==> src/rtl/instr_decode_if.sv <==
//==============================================================================
// Module  : instr_decode_if
// Brief   : Fetch-to-decoder bus: instruction/extension words in, control out.
// Revision: 1.0 - initial release
//==============================================================================
`default_nettype none

interface instr_decode_if;
  logic [15:0] ins;
  logic        ins_en;
  logic [15:0] ext;

  logic        imm_en;
  logic [4:0]  arg_imm;
  logic        read_a;
  logic [3:0]  arg_a;
  logic        read_b;
  logic [3:0]  src_b;
  logic        set_pc;
  logic        add_pc;
  logic        inc_pc;
  logic [1:0]  pc_src;
  logic [2:0]  cmp_b;
  logic [2:0]  out_regs;
  logic        alu_en;
  logic        sh_off_imm;
  logic [3:0]  truth_table;
  logic [4:0]  alu_op;
  logic [3:0]  dst;
  logic        mem_en;
  logic        mem_write;

  modport master (
    output ins, ins_en, ext,
    input  imm_en, arg_imm, read_a, arg_a, read_b, src_b,
           set_pc, add_pc, inc_pc, pc_src, cmp_b, out_regs,
           alu_en, sh_off_imm, truth_table, alu_op, dst, mem_en, mem_write
  );

  modport slave (
    input  ins, ins_en, ext,
    output imm_en, arg_imm, read_a, arg_a, read_b, src_b,
           set_pc, add_pc, inc_pc, pc_src, cmp_b, out_regs,
           alu_en, sh_off_imm, truth_table, alu_op, dst, mem_en, mem_write
  );
endinterface

`default_nettype wire

==> src/rtl/instr_decode.sv <==
//==============================================================================
// Module  : instr_decode
// Brief   : 16-bit ISA decoder; expands ins/ext into registered unit controls.
// Revision: 1.0 - initial release
//==============================================================================
`default_nettype none

module instr_decode (
  input  logic           cpu_clk,
  input  logic           cpu_rst,
  instr_decode_if.slave  bus
);

  localparam logic [3:0] c_op_nop  = 4'h0;
  localparam logic [3:0] c_op_alur = 4'h1;
  localparam logic [3:0] c_op_alui = 4'h2;
  localparam logic [3:0] c_op_load = 4'h3;
  localparam logic [3:0] c_op_stor = 4'h4;
  localparam logic [3:0] c_op_jmp  = 4'h5;
  localparam logic [3:0] c_op_brc  = 4'h6;
  localparam logic [3:0] c_op_out  = 4'h7;

  logic [3:0] w_op;
  logic [3:0] w_fd;
  logic [3:0] w_fa;
  logic [3:0] w_fb;
  logic [4:0] w_sext;
  logic       w_ext_unused;

  assign w_op   = bus.ins[15:12];
  assign w_fd   = bus.ins[11:8];
  assign w_fa   = bus.ins[7:4];
  assign w_fb   = bus.ins[3:0];
  assign w_sext = {bus.ins[3], bus.ins[3:0]};
  assign w_ext_unused = ^bus.ext[15:10];

  logic       w_imm_en;
  logic [4:0] w_arg_imm;
  logic       w_read_a;
  logic [3:0] w_arg_a;
  logic       w_read_b;
  logic [3:0] w_src_b;
  logic       w_set_pc;
  logic       w_add_pc;
  logic       w_inc_pc;
  logic [1:0] w_pc_src;
  logic [2:0] w_cmp_b;
  logic [2:0] w_out_regs;
  logic       w_alu_en;
  logic       w_sh_off_imm;
  logic [3:0] w_truth_table;
  logic [4:0] w_alu_op;
  logic [3:0] w_dst;
  logic       w_mem_en;
  logic       w_mem_write;

  // Fields not used by an opcode stay at their zero default.
  always_comb begin
    w_imm_en      = 1'b0;
    w_arg_imm     = 5'd0;
    w_read_a      = 1'b0;
    w_arg_a       = 4'd0;
    w_read_b      = 1'b0;
    w_src_b       = 4'd0;
    w_set_pc      = 1'b0;
    w_add_pc      = 1'b0;
    w_inc_pc      = 1'b0;
    w_pc_src      = 2'd0;
    w_cmp_b       = 3'd0;
    w_out_regs    = 3'd0;
    w_alu_en      = 1'b0;
    w_sh_off_imm  = 1'b0;
    w_truth_table = 4'd0;
    w_alu_op      = 5'd0;
    w_dst         = 4'd0;
    w_mem_en      = 1'b0;
    w_mem_write   = 1'b0;

    if (bus.ins_en) begin
      w_inc_pc = 1'b1;
      case (w_op)
        c_op_nop: ;
        c_op_alur: begin
          w_read_a      = 1'b1;
          w_arg_a       = w_fa;
          w_read_b      = 1'b1;
          w_src_b       = w_fb;
          w_alu_en      = 1'b1;
          w_dst         = w_fd;
          w_alu_op      = bus.ext[4:0];
          w_truth_table = bus.ext[8:5];
        end
        c_op_alui: begin
          w_read_a      = 1'b1;
          w_arg_a       = w_fa;
          w_imm_en      = 1'b1;
          w_arg_imm     = w_sext;
          w_alu_en      = 1'b1;
          w_dst         = w_fd;
          w_alu_op      = bus.ext[4:0];
          w_truth_table = bus.ext[8:5];
          w_sh_off_imm  = bus.ext[9];
        end
        c_op_load: begin
          w_mem_en  = 1'b1;
          w_read_a  = 1'b1;
          w_arg_a   = w_fa;
          w_dst     = w_fd;
          w_imm_en  = 1'b1;
          w_arg_imm = w_sext;
        end
        c_op_stor: begin
          w_mem_en    = 1'b1;
          w_mem_write = 1'b1;
          w_read_a    = 1'b1;
          w_arg_a     = w_fa;
          w_read_b    = 1'b1;
          w_src_b     = w_fb;
        end
        c_op_jmp: begin
          w_set_pc = 1'b1;
          w_inc_pc = 1'b0;
          w_pc_src = bus.ins[9:8];
          // Register A is only a PC operand when pc_src selects it.
          if (bus.ins[9:8] == 2'd0) begin
            w_read_a = 1'b1;
            w_arg_a  = w_fa;
          end
        end
        c_op_brc: begin
          w_add_pc = 1'b1;
          w_inc_pc = 1'b0;
          w_pc_src = 2'd1;
          w_read_a = 1'b1;
          w_arg_a  = w_fa;
          w_read_b = 1'b1;
          w_src_b  = w_fb;
          w_cmp_b  = bus.ins[10:8];
        end
        c_op_out: begin
          w_read_a   = 1'b1;
          w_arg_a    = w_fa;
          w_out_regs = bus.ins[10:8];
        end
        default: ;
      endcase
    end
  end

  always_ff @(posedge cpu_clk) begin
    if (cpu_rst) begin
      bus.imm_en      <= 1'b0;
      bus.arg_imm     <= 5'd0;
      bus.read_a      <= 1'b0;
      bus.arg_a       <= 4'd0;
      bus.read_b      <= 1'b0;
      bus.src_b       <= 4'd0;
      bus.set_pc      <= 1'b0;
      bus.add_pc      <= 1'b0;
      bus.inc_pc      <= 1'b0;
      bus.pc_src      <= 2'd0;
      bus.cmp_b       <= 3'd0;
      bus.out_regs    <= 3'd0;
      bus.alu_en      <= 1'b0;
      bus.sh_off_imm  <= 1'b0;
      bus.truth_table <= 4'd0;
      bus.alu_op      <= 5'd0;
      bus.dst         <= 4'd0;
      bus.mem_en      <= 1'b0;
      bus.mem_write   <= 1'b0;
    end else begin
      bus.imm_en      <= w_imm_en;
      bus.arg_imm     <= w_arg_imm;
      bus.read_a      <= w_read_a;
      bus.arg_a       <= w_arg_a;
      bus.read_b      <= w_read_b;
      bus.src_b       <= w_src_b;
      bus.set_pc      <= w_set_pc;
      bus.add_pc      <= w_add_pc;
      bus.inc_pc      <= w_inc_pc;
      bus.pc_src      <= w_pc_src;
      bus.cmp_b       <= w_cmp_b;
      bus.out_regs    <= w_out_regs;
      bus.alu_en      <= w_alu_en;
      bus.sh_off_imm  <= w_sh_off_imm;
      bus.truth_table <= w_truth_table;
      bus.alu_op      <= w_alu_op;
      bus.dst         <= w_dst;
      bus.mem_en      <= w_mem_en;
      bus.mem_write   <= w_mem_write;
    end
  end

endmodule

`default_nettype wire

==> src/flat_wrapper.sv <==
// flat-port wrapper written by rule: the top's interface ports become plain ports
module instr_decode_flat 
  (cpu_clk, cpu_rst, bus_ins, bus_ins_en, bus_ext, bus_imm_en, bus_arg_imm, bus_read_a, bus_arg_a, bus_read_b, bus_src_b, bus_set_pc, bus_add_pc, bus_inc_pc, bus_pc_src, bus_cmp_b, bus_out_regs, bus_alu_en, bus_sh_off_imm, bus_truth_table, bus_alu_op, bus_dst, bus_mem_en, bus_mem_write);
  instr_decode_if bus_i ();
  input  logic cpu_clk;
  input  logic cpu_rst;
  input wire logic [$bits(bus_i.ins)-1:0] bus_ins;
  input wire logic [$bits(bus_i.ins_en)-1:0] bus_ins_en;
  input wire logic [$bits(bus_i.ext)-1:0] bus_ext;
  output wire logic [$bits(bus_i.imm_en)-1:0] bus_imm_en;
  output wire logic [$bits(bus_i.arg_imm)-1:0] bus_arg_imm;
  output wire logic [$bits(bus_i.read_a)-1:0] bus_read_a;
  output wire logic [$bits(bus_i.arg_a)-1:0] bus_arg_a;
  output wire logic [$bits(bus_i.read_b)-1:0] bus_read_b;
  output wire logic [$bits(bus_i.src_b)-1:0] bus_src_b;
  output wire logic [$bits(bus_i.set_pc)-1:0] bus_set_pc;
  output wire logic [$bits(bus_i.add_pc)-1:0] bus_add_pc;
  output wire logic [$bits(bus_i.inc_pc)-1:0] bus_inc_pc;
  output wire logic [$bits(bus_i.pc_src)-1:0] bus_pc_src;
  output wire logic [$bits(bus_i.cmp_b)-1:0] bus_cmp_b;
  output wire logic [$bits(bus_i.out_regs)-1:0] bus_out_regs;
  output wire logic [$bits(bus_i.alu_en)-1:0] bus_alu_en;
  output wire logic [$bits(bus_i.sh_off_imm)-1:0] bus_sh_off_imm;
  output wire logic [$bits(bus_i.truth_table)-1:0] bus_truth_table;
  output wire logic [$bits(bus_i.alu_op)-1:0] bus_alu_op;
  output wire logic [$bits(bus_i.dst)-1:0] bus_dst;
  output wire logic [$bits(bus_i.mem_en)-1:0] bus_mem_en;
  output wire logic [$bits(bus_i.mem_write)-1:0] bus_mem_write;
  assign bus_i.ins = bus_ins;
  assign bus_i.ins_en = bus_ins_en;
  assign bus_i.ext = bus_ext;
  assign bus_imm_en = bus_i.imm_en;
  assign bus_arg_imm = bus_i.arg_imm;
  assign bus_read_a = bus_i.read_a;
  assign bus_arg_a = bus_i.arg_a;
  assign bus_read_b = bus_i.read_b;
  assign bus_src_b = bus_i.src_b;
  assign bus_set_pc = bus_i.set_pc;
  assign bus_add_pc = bus_i.add_pc;
  assign bus_inc_pc = bus_i.inc_pc;
  assign bus_pc_src = bus_i.pc_src;
  assign bus_cmp_b = bus_i.cmp_b;
  assign bus_out_regs = bus_i.out_regs;
  assign bus_alu_en = bus_i.alu_en;
  assign bus_sh_off_imm = bus_i.sh_off_imm;
  assign bus_truth_table = bus_i.truth_table;
  assign bus_alu_op = bus_i.alu_op;
  assign bus_dst = bus_i.dst;
  assign bus_mem_en = bus_i.mem_en;
  assign bus_mem_write = bus_i.mem_write;
  instr_decode u_core (.cpu_clk(cpu_clk), .cpu_rst(cpu_rst), .bus(bus_i));
endmodule
==> config.mk <==
export PLATFORM = asap7
export DESIGN_NAME = instr_decode_flat
export DESIGN_NICKNAME = d
export VERILOG_FILES = /design/src/rtl/instr_decode_if.sv /design/src/rtl/instr_decode.sv /design/src/flat_wrapper.sv
export SDC_FILE = /design/constraint.sdc
export NUM_CORES = 1
export LEC_CHECK = 0
export ABC_AREA = 1
export BUFFER_PORTS_ARGS = -buffer_cell BUFx2_ASAP7_75t_R
export CAP_MARGIN = 20
export CORE_MARGIN = 1.2
export CORE_UTILIZATION = 50
export CORNER = TC
export DETAILED_ROUTE_END_ITERATION = 6
export PLACE_DENSITY = 0.83
export SETUP_SLACK_MARGIN = 15.0
export SLEW_MARGIN = 10
export SYNTH_ARGS = -nofsm -noshare
export SYNTH_HDL_FRONTEND = slang
export SYNTH_SLANG_ARGS = --single-unit
==> constraint.sdc <==
# times in ps, capacitances in fF
create_clock -name cpu_clk -period 230 [get_ports cpu_clk]
set_input_delay 34.5 -clock cpu_clk [delete_from_list [all_inputs] [get_ports cpu_clk]]
set_output_delay 34.5 -clock cpu_clk [all_outputs]
set_load 0.5 [all_outputs]
Word-level counts from Yosys, hierarchy flattened

Cells that the tools add are included.

Output and inout bits: 44
Logic and storage cells: 63
Register bits after elaboration: 43
Bits of input ports: 35

Muxes and demuxes: 13
Reductions and logical operators: 16
Eq/ne operators: 7
Bitwise logic cells: 8

Operators with widths:

| kind                                          | count |
|---|---|
| OR reduction 3 bit                            | 9 |
| == test 4 x 3 -> 1 bit, second input constant | 4 |
| OR reduction 2 bit                            | 5 |
| 2-to-1 mux 1 bit                              | 9 |
| == test 4 x 2 -> 1 bit, second input constant | 2 |
| inverter 1 bit                                | 8 |
| case mux 4 bit (2 select lines)               | 1 |
| OR reduction 6 bit                            | 1 |
| == test 4 x 1 -> 1 bit, second input constant | 1 |
| 2-to-1 mux 4 bit                              | 1 |
| case mux 2 bit (2 select lines)               | 1 |
| logical NOT 2 bit                             | 1 |
| case mux 1 bit (2 select lines)               | 1 |

Depth between registers and ports, before layout

Gate-level depths: netlist of run 1.

Depth after elaboration: 4
Mapped depth: 6
Depth with buffers taken out: 5

Worst setup path after synthesis of run 1

No wires, ideal clock.

Path kind: input-to-reg
Start point: in bus_ins[12]
End point: reg, netlist name u_core.bus.alu_op[0]
Library setup time: 14.3 ps
Required time: 215.7 ps
Setup slack: 63.3 ps
Arrival: 152.4 ps
Stages on the path: 5
Cells stage by stage: BUFx6f > XOR2x1 > AND3x1 > BUFx6f > AND2x4

Cells in the longest elaborated chain, start to end: 4
Elaborated cells between the ends (all ways): 5
Those cells by class: eq/ne (2); bitwise (1); reduce/logical (2)

Ends and longest elaborated chain:

| item                                                             | RTL line           | source |
|---|---|---|
| from (decl)                                                      | flat_wrapper.sv:7  | `input wire logic [$bits(bus_i.ins)-1:0] bus_ins;` |
| == test 4 x 1 -> 1 bit or == test 4 x 2 -> 1 bit (tied branches) | instr_decode.sv:81 | `case (w_op)` |
| OR reduction 2 bit (no line) *                                   | --                 |  |
| inverter 1 bit (no line) *                                       | --                 |  |
| OR reduction 3 bit (no line) *                                   | --                 |  |

Every way passes the cells marked *; elsewhere a longest branch is shown, timed or not.
A chain may end at the register's enable or synchronous reset.

Worst setup path after layout of run 1

Start point: reg, netlist name u_core.bus.arg_imm[3]
End point: out bus_arg_imm[4]

RTL lines:

| item      | RTL line           | source |
|---|---|---|
| to (decl) | flat_wrapper.sv:11 | `output wire logic [$bits(bus_i.arg_imm)-1:0] bus_arg_imm;` |

No word-level cell between the ends.

==> results.ini, run 1 <==
[outcome]
status = finished clean

[grt]
gr-total-overflow = 0
grt_pass1_wl_um = 646
grt_pass1_vias = 1506
grt_max_degree = 13
grtUsageTotal_pct = 6.06

[sta]
timing.final.ws_setup_ps = 56.5
relSlewSlack_pct = 81.7
rsz0062_at_grt = false
final_hold_viol_count = 0
worst-slew-pin-transition_ps = 58.6
finalCritPeriodShare_pct = 75.4
max_freq_ghz = 5.76
slew_viol_final = 0
min_period_ps = 174
setup_tns_ps = 0
setup_viol_count_final = 0

[yosys]
ys_seq_area_share_pct = 55.0
synth_fp_nets = 209
syn_avg_cell_area_um2 = 0.131
syn_area_um2 = 22.8
synthCells = 174
synth_cell_type_count = 20
ys_ff_latch = 43
yosysWarnings = 1

[setup_path]
cp-end-kind = primary output
cp.required_ps = 196
cp_data_arrival_time_ps = 139
worstSetupPathType = flip-flop to primary output
worstPathMaxFanout = 2
cp-start-kind = flip-flop

[floorplanning]
start_util_pct = 52.6
core_um2 = 43.4
dieArea_um2 = 83.8
io_pins = 79
die_h_um = 9.16
num_rows = 24
chipWidth_um = 9.16

[placement]
dp_cells = 291
port-buffer-count = 72
hpwl_um = 320
place_congestion = 0.493
place_ws_ps = 28.1
place_area_um2 = 29.1

[clock_tree]
path_clk_slew_ps = 37
clock_path_buffers = 2
cts_tree = done
cts_setup_buffers = 0
cts_sinks = 43
cts.htree.levels = 2
ctsResizeCount = 0
clock-root-buffer = BUFx2
holdBufCountCts = 21
cts_buffers = 5

[flow_run]
max_cap_viol_count = 0

[final_layout]
final_common_cell = BUFx2
final_area_um2 = 31.3
multiInputGateArea_um2 = 7.06
ff_latch_area_um2 = 12.5
drive_above_1_share_pct = 47.1
antenna_cells = 0
nets = 306
fin_cells = 320
synthToLayoutAreaGrowth_pct = 37.2
nFillCells = 229
layout_common_cells = 99 x BUFx2, 55 x INVx1, 43 x DFFHQNx1

[routing]
drtAntennaViolNets = 0
post_drt_wl_per_cell_um = 1.21
dr_wl_m3_um = 175
via_per_inst = 4.80
wl_m4_um = 35
firstDrtPassIters = 2
drtIter0Drc = 19
drt_wl_total_um = 387
drc = 0
vias = 1537
wl_m2_um = 144

[hold_path]
hold_class = input port to flip-flop

[pwr]
leakage_nw = 29.2
p_total_mw = 0.372
p_per_area_nw_per_um2 = 11900
peakVddDrop_v = 0.00334

[report_power, final]
group          internal (mW)  switching, mW
Sequential             0.223       0.000796
Combinational         0.0201         0.0208
Clock                 0.0422         0.0647
Total                  0.286         0.0864
[path summary, 6_finish.rpt]
path,endpoint,start,slack (ps),cells after the start
worst min-delay path,u_core.bus.arg_a[0]$_SDFF_PP0_,bus_ins[4],7,4
worst max-delay path,bus_arg_imm[4],u_core.bus.arg_imm[3]$_SDFF_PP0_,56,2
[per-layer routing]
layer | vias up | GRT usage [%] | part of all wire, %
M2 | 724 | 12.0 | 37
M4 | 35 | 2.57 | 9.0
M6 | 0 | 0 | 0
M1 | 684 | - | -
M3 | 94 | 11.3 | 45
M7 | - | 0 | 0
M5 | 0 | 3.86 | 8.3
[final cells by class]
class / instances / share of cell area [%]
Timing Repair Buffer: 96 / 22.5
Inverter: 58 / 8.29
Clock buffer: 8 / 2.14
Multi-Input combinational cell: 67 / 22.5
Sequential cell: 43 / 40.1
Tap cell: 48 / 4.47
[cell families after synthesis]
kind of cell           synth area share [%]
AO/OA/AOI/OAI                          6.01
XOR/XNOR                              0.767
buffers and inverters                  14.1
flip-flops                             55.0
AND/OR/NAND/NOR                        24.2
[synthesized netlist by cell type]
cell / instances / share of area (%)
INVx1: 55 / 11
DFFHQNx1: 43 / 55
NOR2x1: 15 / 5.8
AND2x4: 9 / 5.8
AND2x2: 7 / 2.7
AND3x1: 6 / 2.3
AND4x1: 6 / 2.7
OAI21x1: 6 / 3.1
NAND2x1: 5 / 1.9
AOI21x1: 4 / 2.0
BUFx3: 3 / 1.2
OR3x1: 3 / 1.2
BUFx6f: 2 / 1.3
INVx2: 2 / 0.51
NAND2x2: 2 / 1.3
OA21x2: 2 / 0.89
BUFx2: 1 / 0.32
INVx3: 1 / 0.32
NOR2x2: 1 / 0.64
XOR2x1: 1 / 0.77
[sequential cells by signal, indices dropped and copies added, names as in the netlist, 2 cells and up]
| signal | cells |
|---|---|
| u_core.bus.arg_a | 4 |
| u_core.bus.truth_table | 4 |
| u_core.bus.src_b | 4 |
| u_core.bus.pc_src | 2 |
| u_core.bus.out_regs | 3 |
| u_core.bus.alu_op | 5 |
| u_core.bus.cmp_b | 3 |
| u_core.bus.dst | 4 |
| u_core.bus.arg_imm | 4 |
[critical path, cell delays in order, from the launching register on]
cell	delay [ps]
DFFHQNx1	55
INVx1	14
BUFx2	19
[stage by stage]
step / util (%) / hold WS, ps
detailed placement: 67.1 / 54.7
CTS: 72.1 / 6.31
finish: 72.1 / 7.21
global route: 72.1 / 4.17
global placement: 67.1 / 54.2
floorplan: - / 35.4
No activity file was read; power rests on OpenSTA's default activity.
==> run 2: changes to the inputs <==
- ABC_AREA: 1 -> 0
- CORE_UTILIZATION: 50 -> 47
- PLACE_DENSITY: 0.83 -> 0.8
- clock period: 230 -> 170 ps (I/O delays scaled with it)
==> results.ini, run 2 <==
[grt]
busiest_layer = M3  ; was M2
use_m4_pct = 2.39  ; was 2.57%
grt_pass1_vias = 1639  ; was 1506
grt_pass1_wl_um = 729  ; was 646 µm
m2_usage_pct = 12.0  ; about the same
gr-total-overflow = 0  ; unchanged
m3_usage_pct = 14.4  ; was 11.3%
grt_max_degree = 14  ; was 13
grtUsageTotal_pct = 6.78  ; was 6.06%

[final_layout]
nets = 316  ; was 306
largest-register = u_core.bus.alu_op  ; unchanged
final_area_um2 = 33.1  ; was 31.3 µm²
largest_register_ffs = 5  ; unchanged
layout_common_cells = 74 x BUFx2, 53 x BUFx3, 46 x INVx1  ; was 99 x BUFx2, 55 x INVx1, 43 x DFFHQNx1
drive_above_1_share_pct = 60.3  ; was 47.1%
antenna_cells = 0  ; unchanged
synthToLayoutAreaGrowth_pct = 50.5  ; was 37.2%
final_common_cell = BUFx2  ; unchanged
nFillCells = 210  ; was 229
ff_latch_area_um2 = 12.5  ; unchanged
multiInputGateArea_um2 = 6.50  ; was 7.06 µm²

[yosys]
synth_ff_type = DFFHQNx1  ; unchanged
ys_seq_area_share_pct = 57.0  ; was 55.0%
synth.most_common_cell = INVx1  ; unchanged
synth_common_cells = 47 x INVx1, 43 x DFFHQNx1, 16 x AND3x1, 12 x AND2x2, 9 x AND2x4  ; was 55 x INVx1, 43 x DFFHQNx1, 15 x NOR2x1, 9 x AND2x4, 7 x AND2x2
synth.top_cell.area_share_pct = 57.0  ; was 55.0%
synthCells = 158  ; was 174
synth_cell_type_count = 20  ; unchanged
ys_ff_latch = 43  ; unchanged
yosys.area.top_type = DFFHQNx1  ; unchanged
yosysWarnings = 1  ; unchanged
async_flop_share_pct = 0  ; unchanged
syn_avg_cell_area_um2 = 0.139  ; was 0.131 µm²
synth_fp_nets = 193  ; was 209
syn_area_um2 = 22.0  ; was 22.8 µm²
synth_area_leaders = DFFHQNx1 57%, INVx1 9.3%, AND3x1 6.4%  ; was DFFHQNx1 55%, INVx1 11%, AND2x4 5.8%

[clock_tree]
cts_sinks = 43  ; unchanged
cts.htree.levels = 2  ; unchanged
clock_path_buffers = 2  ; unchanged
cts_buffers = 5  ; unchanged
cts_tree = done  ; unchanged
clock-root-buffer = BUFx2  ; unchanged
path_clk_slew_ps = 39  ; was 37 ps
cts_setup_buffers = 0  ; unchanged

[pwr]
peakVddDrop_v = 0.00430  ; was 0.00334 V
leakage_nw = 34.6  ; was 29.2 nW
p_total_mw = 0.531  ; was 0.372 mW
p_per_area_nw_per_um2 = 16000  ; was 11900 nW/µm²

[placement]
place_area_um2 = 28.8  ; was 29.1 µm²
port-buffer-count = 72  ; unchanged
place_congestion = 0.501  ; was 0.493
place_ws_ps = -10.2  ; was 28.1 ps
hpwl_um = 339  ; was 320 µm

[sta]
relSlewSlack_pct = 77.1  ; was 81.7%
timing.final.ws_setup_ps = 0.309  ; was 56.5 ps
final_hold_viol_count = 0  ; unchanged
max_freq_ghz = 5.89
worst-slew-pin-transition_ps = 73.2  ; was 58.6 ps
min_period_ps = 170
slew_viol_final = 0  ; unchanged
finalCritPeriodShare_pct = 99.8
setup_viol_count_final = 0  ; unchanged
rsz0062_at_grt = true  ; was false

[routing]
vias = 1643  ; was 1537
firstDrtPassIters = 3  ; was 2
via_per_inst = 4.98  ; was 4.80
post_drt_wl_per_cell_um = 1.42  ; was 1.21 µm
drtIter0Drc = 15  ; was 19
wl_m2_um = 158  ; was 144 µm
wl_m4_um = 39  ; was 35 µm
drc = 0  ; unchanged
dr_wl_m3_um = 233  ; was 175 µm
drtAntennaViolNets = 0  ; unchanged
drt_wl_total_um = 468  ; was 387 µm

[setup_path]
critPathTopFamily = flip-flops  ; unchanged
endpoint = bus_truth_table[0]  ; was bus_arg_imm[4]
cp.depth = 2  ; unchanged
worstSetupPathType = flip-flop to primary output  ; unchanged
cp-start-kind = flip-flop  ; unchanged
cp_cell_sequence = INVx1, BUFx3  ; was INVx1, BUFx2
cp_data_arrival_time_ps = 144  ; was 139 ps
crit_start = u_core.bus.truth_table[0]$_SDFF_PP0_  ; was u_core.bus.arg_imm[3]$_SDFF_PP0_
cp-end-kind = primary output  ; unchanged
worstPathMaxFanout = 1  ; was 2
cp.required_ps = 145  ; was 196 ps
worstPathBufferInverterCount = 2  ; unchanged
critPathSlowestCell = DFFHQNx1  ; unchanged
max_stage_delay_ps = 60  ; was 55 ps

[outcome]
status = finished clean  ; unchanged

[floorplanning]
io_pins = 79  ; unchanged
die_h_um = 9.24  ; was 9.16 µm
start_util_pct = 50.3  ; was 52.6%
dieArea_um2 = 85.5  ; was 83.8 µm²
chipWidth_um = 9.24  ; was 9.16 µm
core_um2 = 43.7  ; was 43.4 µm²
num_rows = 24  ; unchanged

[flow_run]
max_cap_viol_count = 0  ; unchanged

[hold_path]
hold_class = input port to flip-flop  ; unchanged

-- run 2: worst min path at each step --
stage          cells after the start  startpoint                         endpoint
3_3_place_gp                       2  bus_ins[5]   u_core.bus.arg_a[1]$_SDFF_PP0_
2_1_floorplan                      1  bus_ins[4]   u_core.bus.arg_a[0]$_SDFF_PP0_
3_5_place_dp                       2  bus_ins[4]   u_core.bus.arg_a[0]$_SDFF_PP0_
5_1_grt                            3  bus_ins[8]   u_core.bus.cmp_b[0]$_SDFF_PP0_
4_1_cts                            3  bus_ext[2]  u_core.bus.alu_op[2]$_SDFF_PP0_
6_report                           3  bus_ins[8]   u_core.bus.cmp_b[0]$_SDFF_PP0_
-- run 2: kinds of logic (layout without fill, tap and decap cells) --
kind of cell	Yosys count	in the layout	share of synthesized area [%]
compound gates	9	9	4.57
flops	43	43	57.0
simple gates	50	50	24.1
buf+inv	55	179	13.6
xor+xnor	1	1	0.795
-- run 2: worst min-delay path, delay by kind of cell --
kind	cells	cell delay [ps]
buffers and inverters	2	35
AND/OR/NAND/NOR	1	15
-- run 2: final cells by class --
| class | instances | share of cell area, % |
|---|---|---|
| clock buffers | 7 | 2.07 |
| well taps | 48 | 4.22 |
| multi-input cells | 60 | 19.6 |
| clock inverters | 1 | 0.220 |
| flip-flops and latches | 43 | 37.8 |
| repair buffers | 123 | 29.6 |
| inverters | 48 | 6.42 |
-- run 2: power by group --
group / internal (mW) / leakage [nW] / switching (mW)
Combinational: 0.0387 / 24.3 / 0.0260
Clock: 0.0677 / 0.861 / 0.0952
Sequential: 0.302 / 9.45 / 0.00126
Total: 0.409 / 34.6 / 0.122
-- run 2: what timing repair did --
item | CTS | global route
hold endpoints to repair | 27 | 12
hold buffers | 30 | 11
endpoints found under the setup margin | 44 | 44
resized for setup | 44 | 0
-- run 2: per-layer routing --
layer / part of all wire [%] / vias up
M5: 7.7 / 0
M6: 0 / 0
M4: 8.3 / 44
M2: 34 / 799
M3: 50 / 90
M1: - / 710
M7: 0 / -
-- run 2: through the flow --
step	hold WS, ps	instances	TNS (ps)	util, %
after floorplan	27.4	158	0	-
after global routing	0.0268	330	-38.6	75.8
after CTS	0.135	319	0	73.9
after detailed placement	44.7	281	-162	65.7
after global placement	44.3	281	-127	65.7
final	1.73	330	0	75.8
==> run 3: changes to the inputs <==
- CORE_ASPECT_RATIO: unset -> 0.5
==> results.ini, run 3 (synthesized netlist as in run 2, its figures left out) <==
[sta]
rsz0062_at_grt = true  ; unchanged
final_hold_viol_count = 0  ; unchanged
setup_tns_ps = 0  ; unchanged
min_period_ps = 169  ; was 170 ps
max_freq_ghz = 5.93  ; was 5.89 GHz
worst-slew-pin-transition_ps = 72.6  ; was 73.2 ps
relSlewSlack_pct = 77.3  ; was 77.1%
whs_ps = 3.66  ; was 1.73 ps
slew_viol_final = 0  ; unchanged
finalCritPeriodShare_pct = 99.1  ; was 99.8%
setup_viol_count_final = 0  ; unchanged
timing.final.ws_setup_ps = 1.48  ; was 0.309 ps

[floorplanning]
chipWidth_um = 12.1  ; was 9.24 µm
start_util_pct = 49.9  ; was 50.3%
io_pins = 79  ; unchanged
core_um2 = 44.1  ; was 43.7 µm²
die_h_um = 7.24  ; was 9.24 µm
num_rows = 17  ; was 24
dieArea_um2 = 87.5  ; was 85.5 µm²

[grt]
grtUsageTotal_pct = 6.16  ; was 6.78%
gr-total-overflow = 0  ; unchanged
grt_pass1_wl_um = 681  ; was 729 µm
grt_pass1_vias = 1704  ; was 1639
grt_max_degree = 13  ; was 14

[placement]
hpwl_um = 335  ; was 339 µm
place_congestion = 0.534  ; was 0.501
place_area_um2 = 28.3  ; was 28.8 µm²
place_ws_ps = -10.1  ; was -10.2 ps
dp_cells = 266  ; was 281
port-buffer-count = 72  ; unchanged

[routing]
firstDrtPassIters = 3  ; unchanged
drt_wl_total_um = 457  ; was 468 µm
drc = 0  ; unchanged
vias = 1657  ; was 1643
via_per_inst = 5.26  ; was 4.98
drtIter0Drc = 37  ; was 15
post_drt_wl_per_cell_um = 1.45  ; was 1.42 µm
drtAntennaViolNets = 0  ; unchanged

[pwr]
peakVddDrop_v = 0.00538  ; was 0.00430 V
leakage_nw = 34.4  ; was 34.6 nW
p_total_mw = 0.517  ; was 0.531 mW
p_per_area_nw_per_um2 = 15800  ; was 16000 nW/µm²

[final_layout]
synthToLayoutAreaGrowth_pct = 48.1  ; was 50.5%
largest_register_ffs = 5  ; unchanged
largest-register = u_core.bus.alu_op  ; unchanged
nets = 315  ; was 316
final_common_cell = BUFx2  ; unchanged
post-route-util_pct = 73.9  ; was 75.8%
fin_cells = 315  ; was 330
final_area_um2 = 32.6  ; was 33.1 µm²
drive_above_1_share_pct = 60.1  ; was 60.3%
antenna_cells = 0  ; unchanged
nFillCells = 208  ; was 210
layout_common_cells = 75 x BUFx2, 51 x BUFx3, 46 x INVx1  ; was 74 x BUFx2, 53 x BUFx3, 46 x INVx1

[clock_tree]
cts_buffers = 5  ; unchanged
cts_sinks = 43  ; unchanged
cts.htree.levels = 2  ; unchanged
cts_tree = done  ; unchanged
path_clk_slew_ps = 36  ; was 39 ps
clock_path_buffers = 2  ; unchanged
clock-root-buffer = BUFx2  ; unchanged

[setup_path]
cp_data_arrival_time_ps = 143  ; was 144 ps
cp-end-kind = primary output  ; unchanged
worstPathMaxFanout = 2  ; was 1
worstSetupPathType = flip-flop to primary output  ; unchanged
cp.required_ps = 145  ; about the same
cp-start-kind = flip-flop  ; unchanged

[hold_path]
min_path_cells = 3  ; unchanged
hold_class = input port to flip-flop  ; unchanged

[flow_run]
max_cap_viol_count = 0  ; unchanged

[outcome]
status = finished clean  ; unchanged

run 3: cell types whose count changed in the layout (fill, tap and decap cells not counted), sizes merged:
cell | previous run | this run
INV | 49 | 48
run 3: worst max-delay path, cell delays in order, from the launching register on:
cell and delay, ps:
DFFHQNx1 56, INVx1 15, BUFx3 19
run 3: power by group:
| group | internal, mW | switching, mW |
|---|---|---|
| sequential | 0.302 | 0.00119 |
| combinational | 0.0387 | 0.0260 |
| clock | 0.0569 | 0.0916 |
| total | 0.398 | 0.119 |
run 3: timing repair:
| item | 4_1_cts | 5_1_grt |
|---|---|---|
| endpoints found under the hold margin | 30 | 13 |
| hold buffers | 29 | 12 |
| setup buffers | 0 | 0 |
| setup endpoints to repair | 44 | 44 |
| resized for setup | 42 | 2 |
run 3: final timing paths:
check | from | end
worst min-delay path | bus_ins[0] | u_core.bus.arg_imm[0]$_SDFF_PP0_
worst max-delay path | u_core.bus.arg_imm[3]$_SDFF_PP0_ | bus_arg_imm[3]
run 3: layout make-up:
type	instances	area, µm²	area share, %
clock buffers	8	0.671	2.06
repair buffers	122	9.78	30.0
flip-flops and latches	43	12.5	38.4
well taps	34	0.991	3.04
inverters	48	2.13	6.53
multi-input cells	60	6.50	19.9
run 3: per-layer routing:
layer | GRT usage [%] | wire length [µm] | share of wire (%)
M2 | 11.0 | 145 | 32
M3 | 12.3 | 222 | 49
M5 | 5.28 | 51 | 11
M6 | 0 | 0 | 0
M7 | 0 | 0 | 0
M4 | 2.06 | 37 | 8.1
